===== src/rtl/twpm_wb_bridge.sv =====
// rtl/twpm_wb_bridge.sv - Wishbone slave bridging MCU to TPM buffer RAM and command registers.
// Optional: define TWPM_WB_IRQ_EN to register irq_pend and drive irq_o from it.
module twpm_wb_bridge #(
  parameter int unsigned RAM_AW   = 9,
  parameter logic [31:0] ID_VALUE = 32'h54504D31
) (
  input  logic              WB_CLK,
  input  logic              WB_RST,
  input  logic [16:0]       WBs_ADR,
  input  logic              WBs_CYC,
  input  logic              WBs_STB,
  input  logic              WBs_WE,
  input  logic [3:0]        WBs_BYTE_STB,
  input  logic [31:0]       WBs_WR_DAT,
  output logic [31:0]       WBs_RD_DAT,
  output logic              WBs_ACK,
  input  logic              exec_i,
  input  logic              abort_i,
  output logic              complete_o,
  output logic [RAM_AW-1:0] ram_a,
  output logic [31:0]       ram_wd,
  output logic [3:0]        ram_wen,
  output logic              ram_wr_en,
  output logic              ram_rd_en,
  input  logic [31:0]       ram_rd,
  output logic              irq_o
);
  typedef enum logic [1:0] {S_IDLE, S_RD_WAIT, S_ACK} state_e;

  state_e      state_q, state_d;
  logic        exec_m_q, exec_s_q, exec_p_q, abort_m_q, abort_s_q, abort_p_q;
  logic        cmd_pend_q, cmd_pend_d, complete_q, complete_d, irq_pend;
  logic [15:0] cnt_q, cnt_d;
  logic [31:0] rd_dat_q, rd_dat_d, reg_rdata;
  logic        req, req_ram, req_reg, ctrl_wr, exec_rise, abort_rise;
  logic        unused_adr;

  assign unused_adr = ^{WBs_ADR[15:RAM_AW+2], WBs_ADR[1:0]};

  assign req        = (state_q == S_IDLE) & WBs_CYC & WBs_STB & ~WB_RST;
  assign req_ram    = req & ~WBs_ADR[16];
  assign req_reg    = req & WBs_ADR[16];
  assign ctrl_wr    = req_reg & WBs_WE & (WBs_ADR[3:2] == 2'd2) & WBs_BYTE_STB[0];
  assign exec_rise  = exec_s_q & ~exec_p_q;
  assign abort_rise = abort_s_q & ~abort_p_q;

  always_ff @(posedge WB_CLK) begin
    if (WB_RST) begin
      {exec_m_q, exec_s_q, exec_p_q}    <= 3'b0;
      {abort_m_q, abort_s_q, abort_p_q} <= 3'b0;
    end else begin
      {exec_m_q, exec_s_q, exec_p_q}    <= {exec_i, exec_m_q, exec_s_q};
      {abort_m_q, abort_s_q, abort_p_q} <= {abort_i, abort_m_q, abort_s_q};
    end
  end

  always_ff @(posedge WB_CLK) begin
    if (WB_RST) state_q <= S_IDLE;
    else        state_q <= state_d;
  end

  always_comb begin
    state_d = state_q;
    unique case (state_q)
      S_IDLE:    if (req) state_d = (req_ram & ~WBs_WE) ? S_RD_WAIT : S_ACK;
      S_RD_WAIT: state_d = S_ACK;
      default:   state_d = S_IDLE;
    endcase
  end

  always_comb begin
    WBs_ACK    = (state_q == S_ACK);
    WBs_RD_DAT = WBs_ACK ? rd_dat_q : 32'b0;
    ram_wr_en  = req_ram & WBs_WE;
    ram_rd_en  = req_ram & ~WBs_WE;
    ram_wen    = ram_wr_en ? WBs_BYTE_STB : 4'b0;
  end

  assign ram_a  = WBs_ADR[RAM_AW+1:2];
  assign ram_wd = WBs_WR_DAT;

  always_comb begin
    reg_rdata = 32'b0;
    unique case (WBs_ADR[3:2])
      2'd0:    reg_rdata = ID_VALUE;
      2'd1:    reg_rdata = {28'b0, irq_pend, cmd_pend_q, abort_s_q, exec_s_q};
      2'd3:    reg_rdata = {16'b0, cnt_q};
      default: reg_rdata = 32'b0;
    endcase
  end

  // Register reads are captured at request; RAM data one cycle later in RD_WAIT.
  always_comb begin
    rd_dat_d = rd_dat_q;
    if (req)                         rd_dat_d = (WBs_ADR[16] & ~WBs_WE) ? reg_rdata : 32'b0;
    else if (state_q == S_RD_WAIT)   rd_dat_d = ram_rd;
  end

  always_comb begin
    cmd_pend_d = cmd_pend_q;
    if (exec_rise)                                  cmd_pend_d = 1'b1;
    else if (abort_rise | (ctrl_wr & WBs_WR_DAT[1])) cmd_pend_d = 1'b0;
    complete_d = complete_q;
    if (ctrl_wr & WBs_WR_DAT[0] & exec_s_q) complete_d = 1'b1;
    else if (~exec_s_q)                     complete_d = 1'b0;
    cnt_d = cnt_q + {15'b0, exec_rise};
  end

  always_ff @(posedge WB_CLK) begin
    if (WB_RST) begin
      rd_dat_q   <= 32'b0;
      cmd_pend_q <= 1'b0;
      complete_q <= 1'b0;
      cnt_q      <= 16'b0;
    end else begin
      rd_dat_q   <= rd_dat_d;
      cmd_pend_q <= cmd_pend_d;
      complete_q <= complete_d;
      cnt_q      <= cnt_d;
    end
  end

  assign complete_o = complete_q;

`ifdef TWPM_WB_IRQ_EN
  logic irq_pend_q;
  always_ff @(posedge WB_CLK) begin
    if (WB_RST) irq_pend_q <= 1'b0;
    else        irq_pend_q <= cmd_pend_q;
  end
  assign irq_pend = irq_pend_q;
`else
  assign irq_pend = 1'b0;
`endif

  assign irq_o = irq_pend;
endmodule


===== config.mk =====
export PLATFORM = ihp-sg13g2
export DESIGN_NAME = twpm_wb_bridge
export DESIGN_NICKNAME = d
export VERILOG_FILES = /design/src/rtl/twpm_wb_bridge.sv
export SDC_FILE = /design/constraint.sdc
export NUM_CORES = 1
export LEC_CHECK = 0
export BUFFER_PORTS_ARGS = -buffer_cell sg13g2_buf_2
export CAP_MARGIN = 5
export CORE_MARGIN = 17
export CORE_UTILIZATION = 36
export CTS_CLUSTER_SIZE = 6
export DETAILED_ROUTE_END_ITERATION = 8
export PLACE_DENSITY = 0.67
export SYNTH_ARGS = -nofsm -noshare
export SYNTH_HDL_FRONTEND = slang
export SYNTH_SLANG_ARGS = --single-unit
export TNS_END_PERCENT = 20

===== constraint.sdc =====
create_clock -name WB_CLK -period 3.3 [get_ports WB_CLK]
set_input_delay 0.66 -clock WB_CLK [delete_from_list [all_inputs] [get_ports WB_CLK]]
set_output_delay 0.66 -clock WB_CLK [all_outputs]
set_load 0.02 [all_outputs]

* Word-level counts from Yosys, hierarchy flattened
Cells that the tools add are included.
** Operators by class
- Reductions and logical operators :: 4
- Add/subtract/negate cells :: 1
- Equality and inequality tests :: 7
- Bitwise logic cells :: 22
- Muxes and demuxes :: 13
** Operator list (number)
- 32-bit two-way mux :: 4
- 31-bit one-hot mux with 3 select lines :: 1
- 16-bit by 1-bit adder with 16-bit output :: 1
- 1-bit AND :: 16
- 2-bit == test (second input constant) :: 3
- 1-bit inverter :: 5
- 2-bit by 1-bit == test with 1-bit output (second input constant) :: 2
- 2-bit logical NOT :: 2
- 1-bit two-way mux :: 4
- 2-bit two-way mux :: 2
- 4-bit two-way mux :: 1
- 2-bit one-hot mux with 2 select lines :: 1
- 2-bit nonzero test :: 2
- 2-bit by 1-bit inequality test with 1-bit output (second input constant) :: 1
- 2-bit inequality test (second input constant) :: 1
- 1-bit OR :: 1
** Storage, ports and cells
- Bits in registers :: 58
- Input port bits :: 92
- Word-level logic and storage cells :: 58
- Output and inout bits :: 82

* Longest topological paths before layout
Gate-level depths: netlist of the first run.
- Depth in word-level cells :: 12
- Mapped depth :: 8
- Depth with buffers taken out :: 4

* Worst setup path before layout of the first run
OpenSTA, ideal clock, no wires.
- Kind :: in2out
- Start point :: input WB_RST
- End point :: output ram_wen[0]
- Stages on the path :: 7
- Arrival :: 1.512 ns
- Path slack :: 1.128 ns
- Data required time :: 2.640 ns
- Buffers on the path :: 3
- Cells stage by stage :: buf_8 -> nand3b_1 -> buf_4 -> or2_1 -> buf_2 -> nor3_2 -> and2_1
** On the way
- Cells in the longest elaborated chain, start to end :: 5
** Ends and longest elaborated chain
- start, declared :: line 8 : input logic WB_RST,
- 1-bit inverter :: line 40 : assign req = (state_q == S_IDLE) & WBs_CYC & WBs_STB & ~WB_RST;
- 1-bit AND :: line 40
- 1-bit AND :: line 41 : assign req_ram = req & ~WBs_ADR[16];
- 1-bit AND :: line 74 : ram_wr_en = req_ram & WBs_WE;
- named net ram_wr_en :: line 23 : output logic ram_wr_en,
- 4-bit two-way mux :: line 76 : ram_wen = ram_wr_en ? WBs_BYTE_STB : 4'b0;
- end, declared :: line 22 : output logic [3:0] ram_wen,
The timed path passes the listed nets, and every way through them passes these cells.

* Worst setup path after layout of the first run
- Start point :: register state_q[1]
- End point :: output WBs_RD_DAT[21]
** On the way
- Cells in the longest elaborated chain, start to end :: 2
** Ends and longest elaborated chain
- start, declared :: line 30 : state_e state_q, state_d;
- start signal, assigned :: line 59 : else state_q <= state_d;
- 2-bit == test :: line 72 : WBs_ACK = (state_q == S_ACK);
- 32-bit two-way mux :: line 73 : WBs_RD_DAT = WBs_ACK ? rd_dat_q : 32'b0;
- end, declared :: line 15 : output logic [31:0] WBs_RD_DAT,
No other way between the ends.

==> results of run 1 <==
## per-layer routing
| metal | global-route usage, % | vias to the layer above | wire length (µm) |
|---|---|---|---|
| Metal5 | 0 | - | 0 |
| Metal4 | 0.573 | 0 | 452 |
| Metal3 | 8.93 | 67 | 4720 |
| Metal2 | 17.7 | 1207 | 7110 |
| Metal1 | - | 1487 | - |
## logic make-up (layout without fill, tap and decap cells)
kind of cell           count (synthesis)  in the layout  share of synthesized area, %
flip-flops                            58             58                          48.6
XOR/XNOR                               9              9                          2.24
other                                  2             59                         0.248
AND/OR/NAND/NOR                      163            163                          25.5
AO/OA/AOI/OAI                         54             54                          10.2
multiplexers                           7              7                          2.17
buffers and inverters                 87            162                          11.0
## critical path: stages (launching register included)
cell and delay, ps:
dfrbpq_1 220, nor2b_1 290, buf_2 190, buf_1 170, buf_1 180, and2_1 120, buf_2 100
## flip-flops by register name, indices dropped and copies added (netlist names)
name,flops
abort_p_q,1
exec_p_q,1
complete_o,1
state_q,2
cnt_q,16
abort_s_q,1
rd_dat_q,32
cmd_pend_q,1
abort_m_q,1
exec_m_q,1
exec_s_q,1
## cell usage after synthesis, drive strengths merged
library cell	n	area, µm²
a21o	2	25.4
a21oi	14	132
a221oi	14	203
a22oi	11	119
and2	41	372
and4	2	29.0
buf	66	528
dfrbpq	58	2840
inv	21	114
mux2	7	127
nand2	6	43.5
nand2b	6	54.4
nand3	2	18.1
nand3b	2	25.4
nand4	12	131
nor2	41	301
nor2b	16	149
nor3	23	216
nor4	7	98.0
o21ai	13	118
or2	3	27.2
or3	2	25.4
tiehi	1	7.26
tielo	1	7.26
xnor2	7	102
xor2	2	29.0
## power breakdown
group / internal (µW) / switching, µW / total [µW]
clock network: 370 / 205 / 575
registers: 978 / 7.03 / 985
logic: 39.7 / 55.1 / 94.8
total: 1390 / 267 / 1660
## stage by stage
| step | hold slack [ps] | instances | total power (µW) |
|---|---|---|---|
| 3_3_place_gp | 248 | 489 | 1090 |
| 5_1_grt | 266 | 512 | 1720 |
| 4_1_cts | 267 | 512 | 1670 |
| 6_report | 263 | 512 | 1660 |
| 3_5_place_dp | 258 | 489 | 1090 |
| 2_1_floorplan | 246 | 437 | 1070 |
## area by class of cell
cell class	count	area, µm²
Clock buffer	17	392
Clock inverter	6	32.7
Fill cell	984	8630
Inverter	21	114
Multi-Input combinational cell	233	2350
Sequential cell	58	2840
Tie cell	59	428
Timing Repair Buffer	118	1020
## worst paths after layout
| kind | start | end | slack (ps) | cells past startpoint |
|---|---|---|---|---|
| setup / recovery | state_q[1] | WBs_RD_DAT[21] | 1040 | 6 |
| hold / removal | abort_m_q | abort_s_q | 260 | 1 |
| setup reg to reg | state_q[1] | rd_dat_q[4] | 1830 | 6 |
| hold reg to reg | abort_m_q | abort_s_q | 260 | 1 |
==> run_results.csv, run 1 <==
group,metric,value,unit
min_path,min_path_type,"register to register",
floorplan,initial_core_util,37.0,%
cts,htreeDepth,4,
finish,diodes,0,
place,post-dp-hpwl,9.95,mm
logic_synthesis,yosysUniqueCellTypes,34,
logic_synthesis,syn_area_per_cell,15.4,µm²
timing,finalSetupTns,0,ps
logic_synthesis,synthCells,380,
cts,cts_tree,"built",
global_routing,grt_pass1_vias,2907,
route,drtIter0Drc,166,
run,cap_violations,0,
place,dpl_worst_slack,1170,ps
timing,skew,3.31,ps
finish,syn2layout_area_growth,22.8,%
floorplan,io_pins,174,
finish,layout.nets,600,
timing,layout_min_cycle_time,2260,ps
logic_synthesis,synth-seq-area-share,48.6,%
logic_synthesis,synth_area,0.00584,mm²
cts,cts_buffers,17,
cts,cts_setup_buffers,0,
timing,layout_setup_ws,1040,ps
cts,path_clk_slew,30,ps
place,routabilityCongestion,0.480,
place,place_area,0.00675,mm²
pwr,p_per_area,231,mW/mm²
pwr,power_leakage,0.567,µW
place,numPortBuffers,91,
worst_setup_path,critPathKind,"register to output pin",
floorplan,die_w,161,µm
cts,postCtsResizedCells,0,
worst_setup_path,cp.required,2640,ps
timing,period_share,68.4,%
logic_synthesis,ys_ff_latch,58,
cts,clk_latency,330,ps
timing,setup_viol,0,
timing,finalHoldViolations,0,
route,via_count,2761,
route,wl_per_cell,24.0,µm
timing,max_freq,443,MHz
logic_synthesis,yosys_warnings,1,
cts,holdBufCountCts,0,
floorplan,fp.dieH,161,µm
outcome,violations,"max-fanout violations",
floorplan,tap_cells,0,
route,wl,12.3,mm
timing,relSlewSlack,86.7,%
cts,cts_root_buf,"buf_4",
timing,drv_slew,0,
timing,drv_fanout,1,
timing,worstMarginPinSlew,333,ps
global_routing,grt_pass1_wl,19.0,mm
floorplan,dieArea,0.0261,mm²
global_routing,track_usage,6.52,%
cts,cts.sinks,58,
global_routing,grt_max_degree,17,
finish,layout_common_cells,"buf_2, dfrbpq_1, tiehi",
route,dr.pass1.iters,5,
finish,final_util,45.4,%
floorplan,core_area,0.0158,mm²
finish,final_common_cell,"buf_2",
finish,layout-drive-gt1-share,22.5,%
floorplan,rows,33,
worst_setup_path,critPathMaxFanout,8,
outcome,outcome,"finished, violations left",
global_routing,antenna_found_initial,0,
global_routing,grt.overflow.total,0,
route,drcViolationCount,0,
cts,clockBufferDepth,2,
timing,rsz0062_at_grt,"false",
route,antenna_left,0,
route,viasPerCell,5.39,
pwr,vdd_drop_max,0.00550,V
worst_setup_path,worstPathArrival,1600,ps
worst_setup_path,worst_setup_path_start_kind,"register",
worst_setup_path,cp-end-kind,"output pin",
finish,fin_area,0.00718,mm²
No activity file was read; power rests on OpenSTA's default activity.
==> inputs of run 2 (changes only) <==
- PLACE_DENSITY: 0.67 -> 0.69
- clock period: 3.3 -> 1.9 ns (I/O delays scaled with it)
==> run_results.csv, run 2 (synthesized netlist as in run 1, its figures left out) <==
group,metric,value,unit
pwr,p_per_area,398,mW/mm²
pwr,power_leakage,0.569,µW
pwr,vdd_drop_max,0.00665,V
place,numPortBuffers,91,
finish,largest_reg_flops,32,
worst_setup_path,rr_startpoint,"state_q[1]",
worst_setup_path,worst_r2r_path_depth,6,
outcome,violations,"max-fanout violations",
timing,drv_fanout,1,
pwr,intPower,2410,µW
timing,layout_min_cycle_time,1780,ps
finish,final_util,45.6,%
floorplan,io_pins,174,
cts,htreeDepth,4,
worst_setup_path,cp.required,1520,ps
finish,syn2layout_area_growth,23.5,%
min_path,hold_depth,2,
timing,worstMarginPinSlew,358,ps
timing,relSlewSlack,85.7,%
global_routing,track_usage,6.20,%
global_routing,grt_pass1_vias,2845,
pwr,clkPwrFrac,34.7,%
cts,clockBufferDepth,2,
finish,layout-drive-gt1-share,22.2,%
route,via_count,2803,
timing,finalSetupTns,0,ps
worst_setup_path,timing.rr.end,"rd_dat_q[7]",
route,wl,11.9,mm
run,cap_violations,0,
floorplan,dieArea,0.0261,mm²
finish,fill_cells,965,
finish,layout_common_cells,"buf_2, dfrbpq_1, tiehi",
cts,cts.sinks,58,
global_routing,grt_max_degree,17,
timing,hold_ws,202,ps
floorplan,rows,33,
worst_setup_path,cp-end-kind,"output pin",
timing,max_freq,562,MHz
floorplan,initial_core_util,37.0,%
global_routing,grt_pass1_wl,18.1,mm
finish,layoutNonFillerInstCount,517,
worst_setup_path,r2r_slack,510,ps
pwr,switching_share,16.0,%
worst_setup_path,critPathMaxFanout,8,
route,antenna_left,0,
timing,setup_viol,0,
pwr,power,2870,µW
timing,period_share,93.7,%
route,drcViolationCount,0,
pwr,pwr-share-comb,5.8,%
finish,top_regs,"rd_dat_q: 32 flops, cnt_q: 16 flops, state_q: 2 flops",
worst_setup_path,critPathKind,"register to output pin",
route,dr.pass1.iters,6,
timing,drv_slew,0,
min_path,min_from,"abort_i",
worst_setup_path,worstPathArrival,1400,ps
cts,path_clk_slew,30,ps
place,dp.cells,494,
floorplan,core_area,0.0158,mm²
outcome,outcome,"finished, violations left",
floorplan,die_w,161,µm
place,post-dp-hpwl,9.70,mm
cts,cts_tree,"built",
min_path,min_to,"abort_m_q",
cts,cts_root_buf,"buf_4",
timing,skew,3.87,ps
place,routabilityCongestion,0.460,
floorplan,tap_cells,0,
floorplan,fp.dieH,161,µm
global_routing,grt.overflow.total,0,
route,wl_per_cell,23.0,µm
pwr,switchingPower,461,µW
finish,top_register,"rd_dat_q",
cts,clk_latency,330,ps
finish,final_common_cell,"buf_2",
pwr,seqPwrFrac,59.6,%
cts,cts_buffers,17,
finish,diodes,0,
global_routing,antenna_found_initial,0,
worst_setup_path,worst_setup_path_start_kind,"register",
min_path,min_path_type,"primary input to register",
route,viasPerCell,5.42,
cts,holdBufCountCts,0,
route,drtIter0Drc,156,
finish,layout.nets,605,
timing,finalHoldViolations,0,
timing,rsz0062_at_grt,"false",
## run 2: timing repair
action                                  CTS  global route
endpoints found under the setup margin    0            12
setup buffers                             0             0
gates resized for setup                   0             1
## run 2: worst max path at each step
stage | start | end | slack (ps) | cells after the start
after floorplan | WB_RST | ram_wen[0] | 290 | 7
after global placement | WB_RST | rd_dat_q[16] | 300 | 8
after detailed placement | WB_RST | rd_dat_q[29] | 260 | 8
after CTS | state_q[1] | WBs_RD_DAT[18] | 40 | 5
after global routing | state_q[1] | ram_wen[3] | 30 | 5
final | state_q[1] | ram_wen[0] | 120 | 5
## run 2: critical path: stages (launching register included)
cell,delay [ps]
dfrbpq_1,210
or2_1,230
or2_1,240
nor3_2,160
and2_1,130
buf_2,100
## run 2: stage by stage
step | worst slack [ps] | instance area, µm²
2_1_floorplan | 288 | 6260
3_3_place_gp | 300 | 6790
3_5_place_dp | 263 | 6790
4_1_cts | 40.2 | 7210
5_1_grt | 25.8 | 7220
6_report | 119 | 7220
## run 2: power groups by stage
stage	combinational (µW)	clock (µW)	sequential (µW)
3_3_place_gp	160	0	1730
2_1_floorplan	143	0	1720
6_report	166	995	1710
5_1_grt	185	1080	1710
3_5_place_dp	164	0	1730
4_1_cts	165	1020	1710
## run 2: area by class of cell
type / instances / area, µm² / share of cell area, %
Tie cell: 59 / 428 / 5.93
Sequential cell: 58 / 2840 / 39.4
Clock inverter: 6 / 32.7 / 0.453
Inverter: 21 / 114 / 1.58
Timing Repair Buffer: 123 / 1060 / 14.7
Clock buffer: 17 / 392 / 5.43
Multi-Input combinational cell: 233 / 2350 / 32.6
## run 2: metal layers
layer | wire length (µm) | part of all wire (%) | GRT usage, %
Metal2 | 6970 | 59 | 16.6
Metal3 | 4710 | 40 | 9.05
Metal5 | 20 | 0.17 | 0
Metal4 | 187 | 1.6 | 0.0521
